===== src/rtl/uart_arb_pkg.sv =====
// uart_arb_pkg: shared FSM state encoding and round-robin pick helper for uart_tx_arbiter.
//   state_t  : S_IDLE=00, S_START=01, S_SEND=10, S_GAP=11
//   rr_pick  : first set bit of req searching from ptr+1 (mod n); returns {found, idx}
package uart_arb_pkg;
  typedef enum logic [1:0] {S_IDLE = 2'b00, S_START = 2'b01, S_SEND = 2'b10, S_GAP = 2'b11} state_t;
  localparam int MAX_REQ = 32;
  typedef struct packed {
    logic        found;
    logic [31:0] idx;
  } pick_t;
  // Walks from the farthest candidate to the nearest so the nearest set bit is assigned last.
  function automatic pick_t rr_pick(input logic [MAX_REQ-1:0] req, input int ptr, input int n);
    pick_t p;
    int j;
    p = '0;
    for (int i = n; i >= 1; i--) begin
      j = ptr + i;
      if (j >= n) j -= n;
      if (req[j]) begin
        p.found = 1'b1;
        p.idx = 32'(j);
      end
    end
    return p;
  endfunction
endpackage


===== src/rtl/uart_tx_arbiter_if.sv =====
// uart_tx_arbiter_if: requester-side bus of the UART TX arbiter.
//   req_valid  requester i has a byte pending
//   req_data   byte i at [i*DATA_WIDTH +: DATA_WIDTH]
//   req_ready  1-cycle pulse: byte i accepted
//   req_done   1-cycle pulse: byte i fully transmitted
//   master = requester side, slave = arbiter side
interface uart_tx_arbiter_if #(parameter int NUM_REQ = 3, parameter int DATA_WIDTH = 8);
  logic [NUM_REQ-1:0]            req_valid;
  logic [NUM_REQ*DATA_WIDTH-1:0] req_data;
  logic [NUM_REQ-1:0]            req_ready;
  logic [NUM_REQ-1:0]            req_done;
  modport master (output req_valid, req_data, input req_ready, req_done);
  modport slave (input req_valid, req_data, output req_ready, req_done);
endinterface


===== src/rtl/uart_tx_arbiter_rr_arbiter.sv =====
// rr_arbiter: combinational round-robin pick.
//   req_valid  pending requests
//   ptr        last granted index (search starts at ptr+1)
//   win        winning index, valid when found
//   found      at least one request pending
module rr_arbiter
  import uart_arb_pkg::*;
#(
  parameter int NUM_REQ = 3
) (
  input  logic [NUM_REQ-1:0]         req_valid,
  input  logic [$clog2(NUM_REQ)-1:0] ptr,
  output logic [$clog2(NUM_REQ)-1:0] win,
  output logic                       found
);
  localparam int IW = $clog2(NUM_REQ);
  pick_t p;
  assign p = rr_pick(MAX_REQ'(req_valid), int'(ptr), NUM_REQ);
  assign win = IW'(p.idx);
  assign found = p.found;
endmodule


===== src/rtl/uart_tx_arbiter.sv =====
// uart_tx_arbiter: round-robin sharing of one UART TX between NUM_REQ byte requesters.
//   clk, rstn    clock, asynchronous active-low reset
//   req          requester bus (slave modport): valid/data in, ready/done pulses out
//   uart_start   start request to the UART TX, held until uart_busy is seen
//   uart_data    byte to the UART TX, held for the whole frame
//   uart_busy    UART TX busy
//   arb_err      1-cycle pulse on watchdog abort
//   grant_id     current or last granted requester
// Optional watchdog built when UART_ARB_TIMEOUT_EN is defined (TIMEOUT_CYC cycles per phase).
module uart_tx_arbiter
  import uart_arb_pkg::*;
#(
  parameter int NUM_REQ = 3,
  parameter int DATA_WIDTH = 8,
  parameter int GAP_CYCLES = 0
`ifdef UART_ARB_TIMEOUT_EN
  , parameter int TIMEOUT_CYC = 2**20
`endif
) (
  input  logic                       clk,
  input  logic                       rstn,
  uart_tx_arbiter_if.slave           req,
  output logic                       uart_start,
  output logic [DATA_WIDTH-1:0]      uart_data,
  input  logic                       uart_busy,
  output logic                       arb_err,
  output logic [$clog2(NUM_REQ)-1:0] grant_id
);
  localparam int IW = $clog2(NUM_REQ);
  localparam int GW = GAP_CYCLES > 1 ? $clog2(GAP_CYCLES) : 1;
  state_t state;
  logic [IW-1:0] ptr, win;
  logic found, wd_hit;
  logic [GW-1:0] gap_cnt;
  rr_arbiter #(.NUM_REQ(NUM_REQ)) u_rr (
    .req_valid(req.req_valid),
    .ptr      (ptr),
    .win      (win),
    .found    (found)
  );
`ifdef UART_ARB_TIMEOUT_EN
  localparam int TW = $clog2(TIMEOUT_CYC);
  logic [TW-1:0] wd_cnt;
  assign wd_hit = wd_cnt == TW'(TIMEOUT_CYC - 1);
  // Counts only while a phase keeps waiting, so any state change restarts it from zero.
  always_ff @(posedge clk or negedge rstn) begin
    if (!rstn) wd_cnt <= '0;
    else wd_cnt <= ((state == S_START && !uart_busy) || (state == S_SEND && uart_busy)) && !wd_hit ? wd_cnt + TW'(1) : '0;
  end
`else
  assign wd_hit = 1'b0;
`endif
  always_ff @(posedge clk or negedge rstn) begin
    if (!rstn) begin
      state <= S_IDLE;
      ptr <= IW'(NUM_REQ - 1);
      gap_cnt <= '0;
      uart_start <= 1'b0;
      uart_data <= '0;
      grant_id <= '0;
      arb_err <= 1'b0;
      req.req_ready <= '0;
      req.req_done <= '0;
    end else begin
      req.req_ready <= '0;
      req.req_done <= '0;
      arb_err <= 1'b0;
      case (state)
        // A foreign frame in flight (busy in IDLE) blocks new grants.
        S_IDLE: if (found && !uart_busy) begin
          uart_data <= req.req_data[win*DATA_WIDTH +: DATA_WIDTH];
          grant_id <= win;
          ptr <= win;
          req.req_ready <= NUM_REQ'(1) << win;
          uart_start <= 1'b1;
          state <= S_START;
        end
        S_START: if (wd_hit) begin
          uart_start <= 1'b0;
          arb_err <= 1'b1;
          state <= S_IDLE;
        end else if (uart_busy) begin
          uart_start <= 1'b0;
          state <= S_SEND;
        end
        S_SEND: if (wd_hit) begin
          arb_err <= 1'b1;
          state <= S_IDLE;
        end else if (!uart_busy) begin
          req.req_done <= NUM_REQ'(1) << grant_id;
          gap_cnt <= '0;
          state <= GAP_CYCLES > 0 ? S_GAP : S_IDLE;
        end
        S_GAP: if (gap_cnt == GW'(GAP_CYCLES - 1)) state <= S_IDLE;
               else gap_cnt <= gap_cnt + GW'(1);
      endcase
    end
  end
endmodule


===== src/flat_wrapper.sv =====
// flat-port wrapper written by rule: the top's interface ports become plain ports
module uart_tx_arbiter_flat import uart_arb_pkg::*;
#(
  parameter int NUM_REQ = 3,
  parameter int DATA_WIDTH = 8,
  parameter int GAP_CYCLES = 0

)
  (clk, rstn, uart_start, uart_data, uart_busy, arb_err, grant_id, req_req_valid, req_req_data, req_req_ready, req_req_done);
  uart_tx_arbiter_if #(.NUM_REQ(NUM_REQ), .DATA_WIDTH(DATA_WIDTH)) req_i ();
  input  logic clk;
  input  logic rstn;
  output logic uart_start;
  output logic [DATA_WIDTH-1:0] uart_data;
  input  logic uart_busy;
  output logic arb_err;
  output logic [$clog2(NUM_REQ)-1:0] grant_id;
  input wire logic [$bits(req_i.req_valid)-1:0] req_req_valid;
  input wire logic [$bits(req_i.req_data)-1:0] req_req_data;
  output wire logic [$bits(req_i.req_ready)-1:0] req_req_ready;
  output wire logic [$bits(req_i.req_done)-1:0] req_req_done;
  assign req_i.req_valid = req_req_valid;
  assign req_i.req_data = req_req_data;
  assign req_req_ready = req_i.req_ready;
  assign req_req_done = req_i.req_done;
  uart_tx_arbiter #(.NUM_REQ(NUM_REQ), .DATA_WIDTH(DATA_WIDTH), .GAP_CYCLES(GAP_CYCLES)) u_core (.clk(clk), .rstn(rstn), .req(req_i), .uart_start(uart_start), .uart_data(uart_data), .uart_busy(uart_busy), .arb_err(arb_err), .grant_id(grant_id));
endmodule

===== config.mk =====
export PLATFORM = ihp-sg13g2
export DESIGN_NAME = uart_tx_arbiter_flat
export DESIGN_NICKNAME = d
export VERILOG_FILES = /design/src/rtl/uart_arb_pkg.sv /design/src/rtl/uart_tx_arbiter_if.sv /design/src/rtl/uart_tx_arbiter_rr_arbiter.sv /design/src/rtl/uart_tx_arbiter.sv /design/src/flat_wrapper.sv
export SDC_FILE = /design/constraint.sdc
export NUM_CORES = 1
export LEC_CHECK = 0
export BUFFER_PORTS_ARGS = -buffer_cell sg13g2_buf_2
export CORE_MARGIN = 20
export CORE_UTILIZATION = 54
export DETAILED_ROUTE_END_ITERATION = 8
export PLACE_DENSITY = 0.82
export REMOVE_ABC_BUFFERS = 1
export SLEW_MARGIN = 30
export SYNTH_ARGS = -nofsm -noshare
export SYNTH_HDL_FRONTEND = slang
export SYNTH_SLANG_ARGS = --single-unit

===== constraint.sdc =====
create_clock -name clk -period 1.25 [get_ports clk]
set_clock_uncertainty 0.1 [all_clocks]
set_input_delay 0.1875 -clock clk [delete_from_list [all_inputs] [get_ports clk]]
set_output_delay 0.1875 -clock clk [all_outputs]
set_load 0.1 [all_outputs]

Yosys cells after proc, flatten, opt, wreduce, memory -nomap -nowiden

Cells that the tools add are included.

Flip-flop bits (word level): 22
Input bits: 30
Output and inout bits: 18
Word-level logic and storage cells: 70

Add/sub/neg operators: 7
$lt $le $gt $ge: 6
Equality and inequality tests: 7
Shifts and indexed selects: 3
Mux-type cells: 30
Reductions and logical operators: 9

Operators by type and width:

| operator              | count |
|---|---|
| $mux 33               | 3 |
| $lt 32x7->1 const B   | 3 |
| $mux 32               | 3 |
| $ge 32x3->1 const B   | 1 |
| $sub 32x3->32 const B | 1 |
| $shiftx 24x6->8       | 1 |
| $bmux 1 s5            | 3 |
| $mux 3                | 4 |
| $mux 1                | 10 |
| $mux 2                | 4 |
| $pmux 2 s4            | 1 |
| $sub 3x2->4 const B   | 2 |
| $add 2x2->3 const B   | 2 |
| $ge 3x2->1 const B    | 2 |
| $shl 1x2->3 const A   | 2 |
| $eq 2x2->1 const B    | 2 |
| $ne 2x1->1 const B    | 2 |
| $ne 2x2->1 const B    | 2 |
| $pmux 1 s2            | 2 |
| $reduce_and 2->1      | 2 |
| $reduce_and 4->1      | 1 |
| $reduce_bool 2->1     | 2 |
| $add 2x1->3 const B   | 1 |
| $reduce_and 3->1      | 1 |
| other kinds (5)       | 5 |

Depth between registers and ports, before layout

Gate-level depths: netlist of the first run.

Depth in word-level cells: 12
Depth in mapped cells: 6
Depth with buffers taken out: 4

Modules after synthesis

A second synthesis of the first run with hierarchy kept.

Cell total of the unflattened synthesis: 108
Area total of the unflattened synthesis: 1,961.0 um^2

Modules (own cells, without submodules):

| module          | times used | cells each | area each (um^2) |
|---|---|---|---|
| uart_tx_arbiter | 1          | 96         | 1,846.7 |
| rr_arbiter      | 1          | 12         | 114.3 |

Worst setup path before layout of the first run

Ideal clock, no wire load.

Kind: register to register
Start: register u_core.ptr[0]
End: register u_core.uart_data[6]
Arrival time: 0.788 ns
Required time: 1.012 ns
Path slack: 0.223 ns
Cell stages (with the launch flop): 7
Path buffers: 2
Period minus slack after synthesis: 1.027 ns
Cells stage by stage: dfrbpq_1 nand2b_1 buf_8 buf_8 a21oi_1 or3_1 a221oi_1

Word-level cells in the longest chain between the ends: 11
Elaborated cells on any way between the ends: 27

Ends and longest elaborated chain:

| what                                                                    | RTL line              | source |
|---|---|---|
| start, declared                                                         | uart_tx_arbiter.sv:32 | `logic [IW-1:0] ptr, win;` |
| start signal, assigned                                                  | uart_tx_arbiter.sv:56 | `ptr <= IW'(NUM_REQ - 1);` |
| start signal, assigned                                                  | uart_tx_arbiter.sv:73 | `ptr <= win;` |
| $add 2x2->3                                                             | uart_arb_pkg.sv:17    | `j = ptr + i;` |
| $sub 32x3->32 or $ge 32x3->1 (tied branches)                            | uart_arb_pkg.sv:18    | `if (j >= n) j -= n;` |
| $mux 32                                                                 | uart_arb_pkg.sv:18    |  |
| $bmux 1 s5                                                              | uart_arb_pkg.sv:19    | `if (req[j]) begin` |
| $mux 1 (not written as such) (2 in series)                              | uart_arb_pkg.sv:19    |  |
| $mux 33 (2 in series)                                                   | uart_arb_pkg.sv:19    |  |
| $mux 33 (*)                                                             | uart_arb_pkg.sv:19    |  |
| parallel branches: the longest is 2 deep, another holds $shiftx 24x6->8 | --                    |  |
| end signal, assigned                                                    | uart_tx_arbiter.sv:71 | `uart_data <= req.req_data[win*DATA_WIDTH +: DATA_WIDTH];` |
| end, declared                                                           | uart_tx_arbiter.sv:24 | `output logic [DATA_WIDTH-1:0] uart_data,` |

Mark *: on every way between the ends. The select of a mux whose other input is x is not followed.
A chain may end at the register's enable or synchronous reset.

Final worst setup path of the first run

Start: register u_core.state[1]
End: register u_core.uart_data[4]

Word-level cells in the longest chain between the ends: 2

Ends and longest elaborated chain:

| what                       | RTL line              | source |
|---|---|---|
| start, declared            | uart_tx_arbiter.sv:31 | `state_t state;` |
| start signal, assigned     | uart_tx_arbiter.sv:92 | `state <= GAP_CYCLES > 0 ? S_GAP : S_IDLE;` |
| $logic_not 2->1            | uart_tx_arbiter.sv:68 | `case (state)` |
| $reduce_and 2->1 (no line) | --                    |  |

Every way passes these cells.

==> impl_results.html, run 1 <==
<table>
<tr><th>Metric</th><th>Value</th></tr>
<tr><th colspan="2">Clock network</th></tr>
<tr><td>Clock sink count</td><td>21</td></tr>
<tr><td>Skew-Pair Late Insertion Delay</td><td>0.19 ns</td></tr>
<tr><td>CTS tree</td><td>built</td></tr>
<tr><td>Root Buffer</td><td>buf_4</td></tr>
<tr><td>H-Tree Level Count</td><td>2</td></tr>
<tr><td>Clock transition at the registers of the reported paths</td><td>0.04 ns</td></tr>
<tr><td>Bufs on Longest Clock Path</td><td>2</td></tr>
<tr><td>Number of buffers inserted during clock tree synthesis</td><td>5</td></tr>
<tr><th colspan="2">Power</th></tr>
<tr><td>Total leakage power</td><td>between 100 and 150 nW</td></tr>
<tr><td>Proportion of power drawn by the clock network</td><td>9.0%</td></tr>
<tr><td>Power share of the sequential group</td><td>between 30 and 40%</td></tr>
<tr><td>Power, Total</td><td>0.00341 W</td></tr>
<tr><td>Cell-internal power</td><td>around 0.0019 W</td></tr>
<tr><td>Worst ir drop on vdd</td><td>8.49 mV</td></tr>
<tr><td>Switching power as a share of total power</td><td>around 43%</td></tr>
<tr><td>Net switching component of the power</td><td>about 0.0015 W</td></tr>
<tr><td>Power Density</td><td>between 900 and 1000 nW/um^2</td></tr>
<tr><td>Combinational group share of total power</td><td>51.4%</td></tr>
<tr><th colspan="2">Layout</th></tr>
<tr><td>Filler Cell Count</td><td>261</td></tr>
<tr><td>End-of-flow core utilization</td><td>a little over two thirds</td></tr>
<tr><td>Final-stage net count</td><td>just over 300</td></tr>
<tr><td>Antenna cell count</td><td>0</td></tr>
<tr><td>Synthesis-to-layout area growth</td><td>21.4%</td></tr>
<tr><td>Fraction of layout cells with a size suffix above 1</td><td>24.6%</td></tr>
<tr><th colspan="2">Die</th></tr>
<tr><td>Area of the die</td><td>12600 sq um</td></tr>
<tr><td>Tap cell count</td><td>0</td></tr>
<tr><td>Initial Util</td><td>between 50% and 60%</td></tr>
<tr><td>Top Ports</td><td>48</td></tr>
<tr><td>Die height</td><td>112 um</td></tr>
<tr><td>Width of the die</td><td>~110 um</td></tr>
<tr><td>Core outline area</td><td>4900 sq um</td></tr>
<tr><td>Row Count</td><td>18</td></tr>
<tr><th colspan="2">Worst setup path</th></tr>
<tr><td>Critical path endpoint category</td><td>register</td></tr>
<tr><td>Class of the most critical setup path</td><td>reg -&gt; reg</td></tr>
<tr><td>Element type at the critical path start</td><td>register</td></tr>
<tr><td>Largest fanout on the critical path</td><td>8</td></tr>
<tr><td>WP data arrival</td><td>roughly 1.1 ns</td></tr>
<tr><td>Endpoint required time on the critical path</td><td>about 1.2 ns</td></tr>
<tr><td>Logic depth of the worst register-to-register path</td><td>5</td></tr>
<tr><th colspan="2">Hold path</th></tr>
<tr><td>Hold-critical path depth</td><td>3</td></tr>
<tr><td>Worst min path class</td><td>in -&gt; reg</td></tr>
<tr><th colspan="2">Outcome</th></tr>
<tr><td>Outcome</td><td>finished, final reports clean</td></tr>
<tr><th colspan="2">Timing</th></tr>
<tr><td>Final worst-path setup slack</td><td>between 0.09 and 0.1 ns</td></tr>
<tr><td>Worst Tran Pin Value</td><td>about 0.22 ns</td></tr>
<tr><td>Final-layout setup total negative slack</td><td>0 ns</td></tr>
<tr><td>Pins over their fanout limit</td><td>0</td></tr>
<tr><td>Crit share post-route</td><td>slightly above 90%</td></tr>
<tr><td>Hold Fails Final Rpt</td><td>0</td></tr>
<tr><td>Min Tclk post-route</td><td>around 1.2 ns</td></tr>
<tr><td>Max Slew Vio Count</td><td>0</td></tr>
<tr><td>Setup-violating endpoint count in the final report</td><td>0</td></tr>
<tr><td>Maximum clock rate</td><td>0.864 GHz</td></tr>
<tr><td>Slew margin rel.</td><td>between 90% and 100%</td></tr>
<tr><th colspan="2">Drt</th></tr>
<tr><td>Iteration-0 DRC Markers</td><td>about 110</td></tr>
<tr><td>Number of vias in the routed layout</td><td>~1700</td></tr>
<tr><td>Number of iterations in the first detailed-routing pass</td><td>4</td></tr>
<tr><td>Wire length after detailed routing</td><td>6370 um</td></tr>
<tr><td>Detailed-route DRC error count</td><td>0</td></tr>
<tr><td>Detail-routed via count per cell</td><td>around 6.0</td></tr>
<tr><td>Average wire per standard cell</td><td>roughly 23 um</td></tr>
<tr><td>Detail Route Antenna Nets</td><td>0</td></tr>
<tr><th colspan="2">Global route</th></tr>
<tr><td>Gr usage total</td><td>7.20%</td></tr>
<tr><td>Wire length of the first global-routing pass</td><td>about 10000 um</td></tr>
<tr><td>Congestion Overflow GR</td><td>0</td></tr>
<tr><td>Vias in the first global route</td><td>roughly 1600</td></tr>
<tr><td>Antenna violations before repair</td><td>0</td></tr>
<tr><td>Largest net degree at the start of global routing</td><td>9</td></tr>
<tr><th colspan="2">Placed design</th></tr>
<tr><td>Buffers added on ports</td><td>46</td></tr>
<tr><td>Hpwl dp</td><td>5170 um</td></tr>
<tr><td>Final Wtd Congestion</td><td>between 0.5 and 0.6</td></tr>
<tr><td>Setup Slack @ Placement</td><td>-0.0109 ns</td></tr>
<tr><th colspan="2">Synth</th></tr>
<tr><td>Mean post-synth cell area</td><td>14.0 sq um</td></tr>
<tr><td>Register bit count reported by yosys</td><td>21</td></tr>
<tr><td>Synth Cell Area</td><td>~2800 sq um</td></tr>
<tr><td>Synth unique cells</td><td>25</td></tr>
<tr><td>Synth warn</td><td>1</td></tr>
<tr><td>Sequential area share after synthesis</td><td>around 36%</td></tr>
<tr><td>Most instantiated flip-flop cell in the synthesis netlist</td><td>dfrbpq_1</td></tr>
<tr><td>Number of cells produced by synthesis</td><td>between 200 and 250</td></tr>
<tr><th colspan="2">Flow run</th></tr>
<tr><td>Max cap viols</td><td>0</td></tr>
</table>
## worst paths after layout
check,from,end,slack [ns]
hold / removal,uart_busy,u_core.state[1]$_DFFE_PN0P_,0.1
min in group asynchronous,rstn,u_core.uart_data[5]$_DFFE_PN0P_,0.13
hold reg to reg,u_core.uart_data[0]$_DFFE_PN0P_,u_core.uart_data[0]$_DFFE_PN0P_,0.20
max in group asynchronous,rstn,u_core.grant_id[1]$_DFFE_PN0P_,0.66
setup reg to reg,u_core.state[1]$_DFFE_PN0P_,u_core.uart_data[4]$_DFFE_PN0P_,0.09
setup / recovery,u_core.state[1]$_DFFE_PN0P_,u_core.uart_data[4]$_DFFE_PN0P_,0.09
## synth_stat cells (5+ instances only)
| cell | instances | area share, % |
|---|---|---|
| a221oi_1 | 8 | 4.1 |
| nand2b_1 | 28 | 9.0 |
| nor2_1 | 6 | 1.5 |
| nand3b_1 | 9 | 4.0 |
| nor4_1 | 16 | 6.2 |
| inv_1 | 22 | 4.2 |
| buf_8 | 5 | 4.2 |
| nor3_1 | 12 | 3.8 |
| or3_1 | 9 | 4.0 |
| a21oi_1 | 19 | 6.1 |
| dfrbpq_1 | 21 | 36 |
| o21ai_1 | 13 | 4.2 |
## per-stage QoR
step | hold WS, ns | instance area, sq um | cells
floorplan | 0.185 | 2590 | 185
finish | 0.0951 | 3440 | 280
global placement | 0.190 | 3330 | 271
global route | 0.0970 | 3440 | 280
CTS | 0.0859 | 3420 | 279
detailed placement | 0.193 | 3330 | 271
## metal layers
layer / global-route usage (%) / part of all wire [%] / vias to the layer above / wire length, um
Metal5: 0 / 0 / - / 0
Metal4: 0 / 6.4 / 0 / 407
Metal1: - / - / 872 / -
Metal2: 19.4 / 50 / 733 / 3200
Metal3: 10.6 / 43 / 81 / 2760
## critical path, cell delays in order, from the launching register on
cell	delay, ns
dfrbpq_1	0.25
inv_1	0.07
a22oi_1	0.19
buf_2	0.18
nor4_1	0.07
a221oi_1	0.16
## registers in the layout, indices dropped and copies added, names as in the netlist
register and count:
u_core.gap_cnt 1, u_core.grant_id 1, u_core.ptr 2, u_core.req.req_done 3, u_core.req.req_ready 3, u_core.state 2
u_core.uart_data 8, u_core.uart_start 1
## placed cells by master (no fill, tap or decap), drive strengths merged, types with 4 or more instances in the layout
master  count
nor4       16
nand3b      9
a221oi      8
o21ai      13
or3         9
a22oi       4
nor2        7
inv        27
nor3       12
buf        92
nand2b     28
dfrbpq     21
a21oi      21
## area by class of cell
| cell class | count | area [sq um] | share of cell area, % |
|---|---|---|---|
| Tie cell | 1 | 7.26 | 0.211 |
| Inverter | 24 | 134 | 3.91 |
| Clock inverter | 3 | 16.3 | 0.475 |
| Sequential cell | 21 | 1030 | 30.0 |
| Multi-Input combinational cell | 139 | 1430 | 41.5 |
| Clock buffer | 5 | 72.6 | 2.11 |
| Timing Repair Buffer | 87 | 751 | 21.8 |
## power by group through the flow
stage	clock (W)	combinational (W)	sequential (W)
6_report	0.000305	0.00175	0.00135
3_5_place_dp	0	0.00173	0.00136
2_1_floorplan	0	0.000557	0.00201
5_1_grt	0.000344	0.00187	0.00137
3_3_place_gp	0	0.00170	0.00135
4_1_cts	0.000318	0.00173	0.00135
## cells by family (layout without fill, tap and decap cells)
kind of cell    count (synthesis)  after routing  synth area share [%]
simple gates                   91             91                  32.0
flops                          21             21                  36.3
compound gates                 46             46                  16.9
buf+inv                        41            119                  13.3
mux                             2              2                  1.28
other cells                     1              1                 0.256
## repair_timing
item | 4_1_cts | 5_1_grt
hold buffers | 0 | 0
setup endpoints to repair | 0 | 5
gates resized for setup | 0 | 4
setup buffers | 0 | 1
Power figures use the tool's default switching activity.
==> inputs of run 2 (changes only) <==
RECOVER_POWER = 25   (was unset)
SLEW_MARGIN = 20   (was 30)
==> impl_results.html, run 2 (synthesis gave the netlist of run 1 again) <==
<table>
<tr><th>Metric</th><th>Value</th></tr>
<tr><th colspan="2">Layout</th></tr>
<tr><td>Filler Cell Count</td><td>between 200 and 300</td></tr>
<tr><td>Most common cell after layout, fill and taps aside</td><td>buf_2</td></tr>
<tr><td>Final-stage net count</td><td>approximately 310</td></tr>
<tr><td>Antenna cell count</td><td>0</td></tr>
<tr><td>Top reg by flops</td><td>u_core.uart_data</td></tr>
<tr><td>Fraction of layout cells with a size suffix above 1</td><td>roughly a quarter</td></tr>
<tr><td>Biggest registers after layout</td><td>u_core.uart_data: 8 flops, u_core.req.req_done: 3 flops, u_core.req.req_ready: 3 flops</td></tr>
<tr><td>Max FFs per register</td><td>8</td></tr>
<tr><td>Leading cell types in the layout, fill and taps excluded</td><td>buf_2 (53), buf_1 (31), nand2b_1 (27), inv_1 (25), dfrbpq_1 (20)</td></tr>
<tr><td>Synthesis-to-layout area growth</td><td>21.3%</td></tr>
<tr><th colspan="2">Die</th></tr>
<tr><td>Top Ports</td><td>48</td></tr>
<tr><td>Width of the die</td><td>approximately 110 um</td></tr>
<tr><td>Initial Util</td><td>slightly below 60%</td></tr>
<tr><td>Die height</td><td>112 um</td></tr>
<tr><td>Row Count</td><td>18</td></tr>
<tr><td>Tap cell count</td><td>0</td></tr>
<tr><td>Core outline area</td><td>roughly 4900 sq um</td></tr>
<tr><td>Area of the die</td><td>approximately 13000 sq um</td></tr>
<tr><th colspan="2">Drt</th></tr>
<tr><td>Detail-routed via count per cell</td><td>about 6</td></tr>
<tr><td>Wire length after detailed routing</td><td>6380 um</td></tr>
<tr><td>Number of vias in the routed layout</td><td>roughly 1700</td></tr>
<tr><td>Post-route Metal2 wirelength</td><td>about 3200 um</td></tr>
<tr><td>Number of iterations in the first detailed-routing pass</td><td>4</td></tr>
<tr><td>Detail Route Metal4 WL</td><td>slightly below 400 um</td></tr>
<tr><td>Detail Route Antenna Nets</td><td>0</td></tr>
<tr><td>Average wire per standard cell</td><td>22.8 um</td></tr>
<tr><td>Detailed-route DRC error count</td><td>0</td></tr>
<tr><td>Length of routed Metal3 wiring</td><td>roughly 2800 um</td></tr>
<tr><td>Iteration-0 DRC Markers</td><td>105</td></tr>
<tr><th colspan="2">Worst setup path</th></tr>
<tr><td>Largest fanout on the critical path</td><td>8</td></tr>
<tr><td>Minimum setup slack among reg-to-reg paths</td><td>about 0.093 ns</td></tr>
<tr><td>Reg-to-reg critical path endpoint</td><td>u_core.uart_data[4]$_DFFE_PN0P_</td></tr>
<tr><td>WP data arrival</td><td>1.10 ns</td></tr>
<tr><td>Element type at the critical path start</td><td>register</td></tr>
<tr><td>Series of cell instances along the critical path</td><td>inv_1, a22oi_1, buf_2, nor4_1, a221oi_1</td></tr>
<tr><td>Slowest cell delay on critical path</td><td>approximately 0.25 ns</td></tr>
<tr><td>Crit-path slowest cell</td><td>dfrbpq_1</td></tr>
<tr><td>Family with the most delay on the worst path</td><td>compound AO/OA/AOI/OAI gates</td></tr>
<tr><td>Class of the most critical setup path</td><td>reg -&gt; reg</td></tr>
<tr><td>Logic depth of the worst register-to-register path</td><td>5</td></tr>
<tr><td>Worst flop-to-flop path startpoint</td><td>u_core.state[1]$_DFFE_PN0P_</td></tr>
<tr><td>Endpoint required time on the critical path</td><td>1.19 ns</td></tr>
<tr><td>Critical path endpoint category</td><td>register</td></tr>
<tr><td>Buffer and inverter count on the worst path</td><td>2</td></tr>
<tr><th colspan="2">Clock network</th></tr>
<tr><td>CTS tree</td><td>built</td></tr>
<tr><td>Skew-Pair Late Insertion Delay</td><td>about 0.19 ns</td></tr>
<tr><td>Bufs on Longest Clock Path</td><td>2</td></tr>
<tr><td>Number of buffers inserted during clock tree synthesis</td><td>5</td></tr>
<tr><td>Clock transition at the registers of the reported paths</td><td>roughly 0.040 ns</td></tr>
<tr><td>Clock sink count</td><td>21</td></tr>
<tr><td>H-Tree Level Count</td><td>2</td></tr>
<tr><td>Root Buffer</td><td>buf_4</td></tr>
<tr><td>Count of hold buffers inserted by post-cts repair</td><td>0</td></tr>
<tr><th colspan="2">Placed design</th></tr>
<tr><td>Buffers added on ports</td><td>between 40 and 50</td></tr>
<tr><td>Hpwl dp</td><td>between 5000 and 6000 um</td></tr>
<tr><td>Final Wtd Congestion</td><td>approximately 0.52</td></tr>
<tr><td>Setup Slack @ Placement</td><td>-0.0109 ns</td></tr>
<tr><th colspan="2">Timing</th></tr>
<tr><td>Setup-violating endpoint count in the final report</td><td>0</td></tr>
<tr><td>Max Slew Vio Count</td><td>0</td></tr>
<tr><td>Hold Fails Final Rpt</td><td>0</td></tr>
<tr><td>Min Tclk post-route</td><td>roughly 1.2 ns</td></tr>
<tr><td>Slew margin rel.</td><td>around nine tenths</td></tr>
<tr><td>Smallest hold slack</td><td>~0.095 ns</td></tr>
<tr><td>Crit share post-route</td><td>92.6%</td></tr>
<tr><td>Worst Tran Pin Value</td><td>0.221 ns</td></tr>
<tr><td>Maximum clock rate</td><td>between 0.8 and 0.9 GHz</td></tr>
<tr><td>Pins over their fanout limit</td><td>0</td></tr>
<tr><td>Final worst-path setup slack</td><td>approximately 0.09 ns</td></tr>
<tr><th colspan="2">Global route</th></tr>
<tr><td>Wire length of the first global-routing pass</td><td>10100 um</td></tr>
<tr><td>GR Util Metal3</td><td>between 10% and 20%</td></tr>
<tr><td>Vias in the first global route</td><td>approximately 1600</td></tr>
<tr><td>Metal4 track utilization from global routing</td><td>0%</td></tr>
<tr><td>Gr usage total</td><td>under 10%</td></tr>
<tr><td>Metal2 GRT Util</td><td>about a fifth</td></tr>
<tr><td>Global routing's busiest layer</td><td>Metal2</td></tr>
<tr><td>Largest net degree at the start of global routing</td><td>9</td></tr>
<tr><td>Congestion Overflow GR</td><td>0</td></tr>
<tr><td>Antenna violations before repair</td><td>0</td></tr>
<tr><th colspan="2">Power</th></tr>
<tr><td>Power, Total</td><td>~0.0034 W</td></tr>
<tr><td>Power Density</td><td>between 900 and 1000 nW/um^2</td></tr>
<tr><td>Total leakage power</td><td>107 nW</td></tr>
<tr><td>Worst ir drop on vdd</td><td>roughly 8.6 mV</td></tr>
<tr><th colspan="2">Hold path</th></tr>
<tr><td>Hold Path Sink</td><td>u_core.state[1]$_DFFE_PN0P_</td></tr>
<tr><td>Worst min path class</td><td>in -&gt; reg</td></tr>
<tr><td>Hold-critical path depth</td><td>3</td></tr>
<tr><td>Start point of the worst min-delay path</td><td>uart_busy</td></tr>
<tr><th colspan="2">Outcome</th></tr>
<tr><td>Outcome</td><td>finished, final reports clean</td></tr>
<tr><th colspan="2">Flow run</th></tr>
<tr><td>Max cap viols</td><td>0</td></tr>
</table>
run 2: changes by cell type in the layout (fill, tap and decap cells not counted):
cell and change:
buf_1 +1, buf_2 -1
run 2: metal layers:
layer / part of all wire (%) / vias to the layer above
Metal1: - / 873
Metal2: 51 / 739
Metal3: 43 / 79
Metal4: 6.0 / 0
Metal5: 0 / -
run 2: through the flow:
step                      cell area, sq um  util (%)  cells  setup TNS, ns
after global routing                  3440      70.1    280       -0.00239
after floorplan                       2590         -    185          -6.30
after CTS                             3420      69.7    279              0
final                                 3440      70.1    280              0
after global placement                3330      67.9    271              0
after detailed placement              3330      67.9    271        -0.0183
run 2: timing repair:
| action | 4_1_cts | 5_1_grt |
|---|---|---|
| setup buffers | 0 | 1 |
| resized for setup | 0 | 4 |
| endpoints found under the setup margin | 0 | 5 |
run 2: how the worst max path moves through the flow:
stage,from,to,cells after the start,slack (ns)
5_1_grt,u_core.state[1]$_DFFE_PN0P_,u_core.uart_data[6]$_DFFE_PN0P_,6,-0.002
3_5_place_dp,req_req_valid[1],u_core.uart_data[4]$_DFFE_PN0P_,8,-0.01
3_3_place_gp,req_req_valid[1],u_core.uart_data[4]$_DFFE_PN0P_,8,0.03
6_report,u_core.state[1]$_DFFE_PN0P_,u_core.uart_data[4]$_DFFE_PN0P_,5,0.09
2_1_floorplan,u_core.ptr[0]$_DFFE_PN0P_,u_core.uart_data[0]$_DFFE_PN0P_,4,-0.46
4_1_cts,u_core.ptr[0]$_DFFE_PN0P_,u_core.uart_data[4]$_DFFE_PN0P_,5,0.05
run 2: cell type report:
type	instances	area, sq um	share of cell area (%)
inverter	24	134	3.91
multi-input combinational	139	1430	41.5
tie	1	7.26	0.211
sequential	21	1030	30.0
clock inverter	3	16.3	0.475
clock buffer	5	72.6	2.11
timing repair buffer	87	749	21.8
run 2: worst reg2reg max path, delay by kind of cell (launching register included):
kind | cells | stage delay (ns)
AO/OA/AOI/OAI | 2 | 0.35
buffers and inverters | 2 | 0.25
flip-flops | 1 | 0.25
AND/OR/NAND/NOR | 1 | 0.07
run 2: power by group:
part	internal (W)	switching, W
registers	0.00124	0.000111
logic	0.000537	0.00122
clock network	0.000154	0.000151
total	0.00193	0.00148
==> inputs of run 3 (changes only) <==
PLACE_DENSITY = 0.89   (was 0.82)
==> impl_results.html, run 3 (synthesis gave the netlist of run 1 again) <==
<table>
<tr><th>Metric</th><th>Value</th></tr>
<tr><th colspan="2">Power</th></tr>
<tr><td>Power, Total</td><td>0.00340 W</td></tr>
<tr><td>Combinational group share of total power</td><td>approximately half</td></tr>
<tr><td>Power share of the sequential group</td><td>40.1%</td></tr>
<tr><td>Switching power as a share of total power</td><td>43.1%</td></tr>
<tr><td>Cell-internal power</td><td>between 0.0015 and 0.002 W</td></tr>
<tr><td>Total leakage power</td><td>around 110 nW</td></tr>
<tr><td>Proportion of power drawn by the clock network</td><td>just under 9%</td></tr>
<tr><td>Power Density</td><td>1000 nW/um^2</td></tr>
<tr><td>Net switching component of the power</td><td>~0.0015 W</td></tr>
<tr><td>Worst ir drop on vdd</td><td>10.4 mV</td></tr>
<tr><th colspan="2">Worst setup path</th></tr>
<tr><td>Critical path launch point</td><td>u_core.state[1]$_DFFE_PN0P_</td></tr>
<tr><td>Element type at the critical path start</td><td>register</td></tr>
<tr><td>Logic depth of the worst register-to-register path</td><td>6</td></tr>
<tr><td>Minimum setup slack among reg-to-reg paths</td><td>roughly 0.086 ns</td></tr>
<tr><td>Reg-to-reg critical path endpoint</td><td>u_core.uart_data[6]$_DFFE_PN0P_</td></tr>
<tr><td>WP data arrival</td><td>1.12 ns</td></tr>
<tr><td>End of the critical path</td><td>u_core.uart_data[6]$_DFFE_PN0P_</td></tr>
<tr><td>Critical path endpoint category</td><td>register</td></tr>
<tr><td>Endpoint required time on the critical path</td><td>~1.2 ns</td></tr>
<tr><td>Largest fanout on the critical path</td><td>8</td></tr>
<tr><td>Worst flop-to-flop path startpoint</td><td>u_core.state[1]$_DFFE_PN0P_</td></tr>
<tr><td>Class of the most critical setup path</td><td>reg -&gt; reg</td></tr>
<tr><th colspan="2">Clock network</th></tr>
<tr><td>H-Tree Level Count</td><td>2</td></tr>
<tr><td>Skew-Pair Late Insertion Delay</td><td>about 0.19 ns</td></tr>
<tr><td>Count of hold buffers inserted by post-cts repair</td><td>0</td></tr>
<tr><td>Number of buffers inserted during clock tree synthesis</td><td>5</td></tr>
<tr><td>Clock transition at the registers of the reported paths</td><td>approximately 0.040 ns</td></tr>
<tr><td>Root Buffer</td><td>buf_4</td></tr>
<tr><td>Bufs on Longest Clock Path</td><td>2</td></tr>
<tr><td>CTS tree</td><td>built</td></tr>
<tr><td>Clock sink count</td><td>21</td></tr>
<tr><th colspan="2">Placed design</th></tr>
<tr><td>Final Wtd Congestion</td><td>around 0.53</td></tr>
<tr><td>Hpwl dp</td><td>~5200 um</td></tr>
<tr><td>Buffers added on ports</td><td>between 40 and 50</td></tr>
<tr><td>Placed standard-cell area</td><td>between 3000 and 4000 sq um</td></tr>
<tr><th colspan="2">Die</th></tr>
<tr><td>Tap cell count</td><td>0</td></tr>
<tr><td>Initial Util</td><td>between 50% and 60%</td></tr>
<tr><td>Area of the die</td><td>around 13000 sq um</td></tr>
<tr><td>Core outline area</td><td>just under 5000 sq um</td></tr>
<tr><td>Die height</td><td>around 110 um</td></tr>
<tr><td>Width of the die</td><td>~110 um</td></tr>
<tr><td>Top Ports</td><td>48</td></tr>
<tr><td>Row Count</td><td>18</td></tr>
<tr><th colspan="2">Layout</th></tr>
<tr><td>Fraction of layout cells with a size suffix above 1</td><td>between 20% and 30%</td></tr>
<tr><td>Biggest registers after layout</td><td>u_core.uart_data: 8 flops, u_core.req.req_done: 3 flops, u_core.req.req_ready: 3 flops</td></tr>
<tr><td>Top reg by flops</td><td>u_core.uart_data</td></tr>
<tr><td>Final instance area</td><td>~3400 sq um</td></tr>
<tr><td>Synthesis-to-layout area growth</td><td>19.6%</td></tr>
<tr><td>End-of-flow core utilization</td><td>roughly 69%</td></tr>
<tr><td>Leading cell types in the layout, fill and taps excluded</td><td>buf_2 (54), nand2b_1 (28), inv_1 (25), buf_1 (24), a21oi_1 (19)</td></tr>
<tr><td>Max FFs per register</td><td>8</td></tr>
<tr><td>Most common cell after layout, fill and taps aside</td><td>buf_2</td></tr>
<tr><td>Final-stage net count</td><td>302</td></tr>
<tr><td>Antenna cell count</td><td>0</td></tr>
<tr><th colspan="2">Global route</th></tr>
<tr><td>Antenna violations before repair</td><td>0</td></tr>
<tr><td>Gr usage total</td><td>7.27%</td></tr>
<tr><td>Largest net degree at the start of global routing</td><td>9</td></tr>
<tr><td>Vias in the first global route</td><td>roughly 1600</td></tr>
<tr><td>Wire length of the first global-routing pass</td><td>10200 um</td></tr>
<tr><td>Congestion Overflow GR</td><td>0</td></tr>
<tr><th colspan="2">Drt</th></tr>
<tr><td>Number of vias in the routed layout</td><td>approximately 1600</td></tr>
<tr><td>Detail-routed via count per cell</td><td>6.03</td></tr>
<tr><td>Detailed-route DRC error count</td><td>0</td></tr>
<tr><td>Length of routed Metal3 wiring</td><td>about 2800 um</td></tr>
<tr><td>Number of iterations in the first detailed-routing pass</td><td>4</td></tr>
<tr><td>Detail Route Antenna Nets</td><td>0</td></tr>
<tr><td>Detail Route Metal4 WL</td><td>320 um</td></tr>
<tr><td>Average wire per standard cell</td><td>approximately 23 um</td></tr>
<tr><td>Wire length after detailed routing</td><td>6390 um</td></tr>
<tr><td>Post-route Metal2 wirelength</td><td>~3200 um</td></tr>
<tr><td>Iteration-0 DRC Markers</td><td>109</td></tr>
<tr><th colspan="2">Timing</th></tr>
<tr><td>Crit share post-route</td><td>93.1%</td></tr>
<tr><td>Smallest hold slack</td><td>0.102 ns</td></tr>
<tr><td>Min Tclk post-route</td><td>~1.2 ns</td></tr>
<tr><td>Max Slew Vio Count</td><td>0</td></tr>
<tr><td>Setup-violating endpoint count in the final report</td><td>0</td></tr>
<tr><td>Slew margin rel.</td><td>91.1%</td></tr>
<tr><td>Hold Fails Final Rpt</td><td>0</td></tr>
<tr><td>Worst Tran Pin Value</td><td>~0.22 ns</td></tr>
<tr><td>Setup repair after global routing missed its margin</td><td>no</td></tr>
<tr><td>Pins over their fanout limit</td><td>0</td></tr>
<tr><td>Maximum clock rate</td><td>roughly 0.86 GHz</td></tr>
<tr><th colspan="2">Hold path</th></tr>
<tr><td>Worst min path class</td><td>in -&gt; reg</td></tr>
<tr><th colspan="2">Outcome</th></tr>
<tr><td>Outcome</td><td>finished, final reports clean</td></tr>
<tr><th colspan="2">Flow run</th></tr>
<tr><td>Max cap viols</td><td>0</td></tr>
</table>
-- run 3: critical path: stages, from the launching register on --
cell	delay, ns
dfrbpq_2	0.21
inv_1	0.09
a22oi_1	0.12
buf_2	0.13
buf_8	0.09
nor4_1	0.18
a221oi_1	0.11
-- run 3: cell type report --
cell class | instances | area (sq um)
Tie cell | 1 | 7.26
Fill cell | 266 | 1510
Inverter | 24 | 134
Clock inverter | 3 | 16.3
Clock buffer | 5 | 72.6
Multi-Input combinational cell | 139 | 1420
Timing Repair Buffer | 80 | 702
Sequential cell | 21 | 1030
-- run 3: worst min path at each step --
stage	startpoint	end	slack, ns	cells after the start
3_3_place_gp	u_core.uart_start$_DFFE_PN0P_	u_core.uart_start$_DFFE_PN0P_	0.19	2
2_1_floorplan	rstn	u_core.gap_cnt$_DFFE_PN0P_	0.18	0
5_1_grt	uart_busy	u_core.state[1]$_DFFE_PN0P_	0.08	3
3_5_place_dp	u_core.uart_start$_DFFE_PN0P_	u_core.uart_start$_DFFE_PN0P_	0.19	2
4_1_cts	uart_busy	u_core.state[1]$_DFFE_PN0P_	0.09	3
6_report	uart_busy	u_core.state[1]$_DFFE_PN0P_	0.10	3
-- run 3: routing by layer --
metal   vias to the layer above  part of all wire [%]  global-route usage (%)
Metal5                        -                  0.16                       0
Metal4                        2                   5.0                   0.116
Metal1                      859                     -                       -
Metal2                      720                    50                    18.8
Metal3                       66                    45                    11.2
-- run 3: per-stage QoR --
stage,std cells,setup WS (ns),TNS [ns]
detailed placement,264,0.0130,0
finish,273,0.0859,0
CTS,272,0.0115,0
floorplan,185,-0.461,-6.30
global placement,264,0.0749,0
global route,273,0.00180,0
-- run 3: repair_timing --
action	CTS	global route
setup buffers	0	1
hold endpoints to repair	0	0
gates resized for setup	0	7
setup endpoints to repair	0	6
-- run 3: power groups by stage --
stage	logic (W)	registers [W]	clock network, W
2_1_floorplan	0.000557	0.00201	0
3_3_place_gp	0.00169	0.00136	0
3_5_place_dp	0.00172	0.00137	0
4_1_cts	0.00173	0.00136	0.000310
5_1_grt	0.00185	0.00139	0.000339
6_report	0.00174	0.00136	0.000297
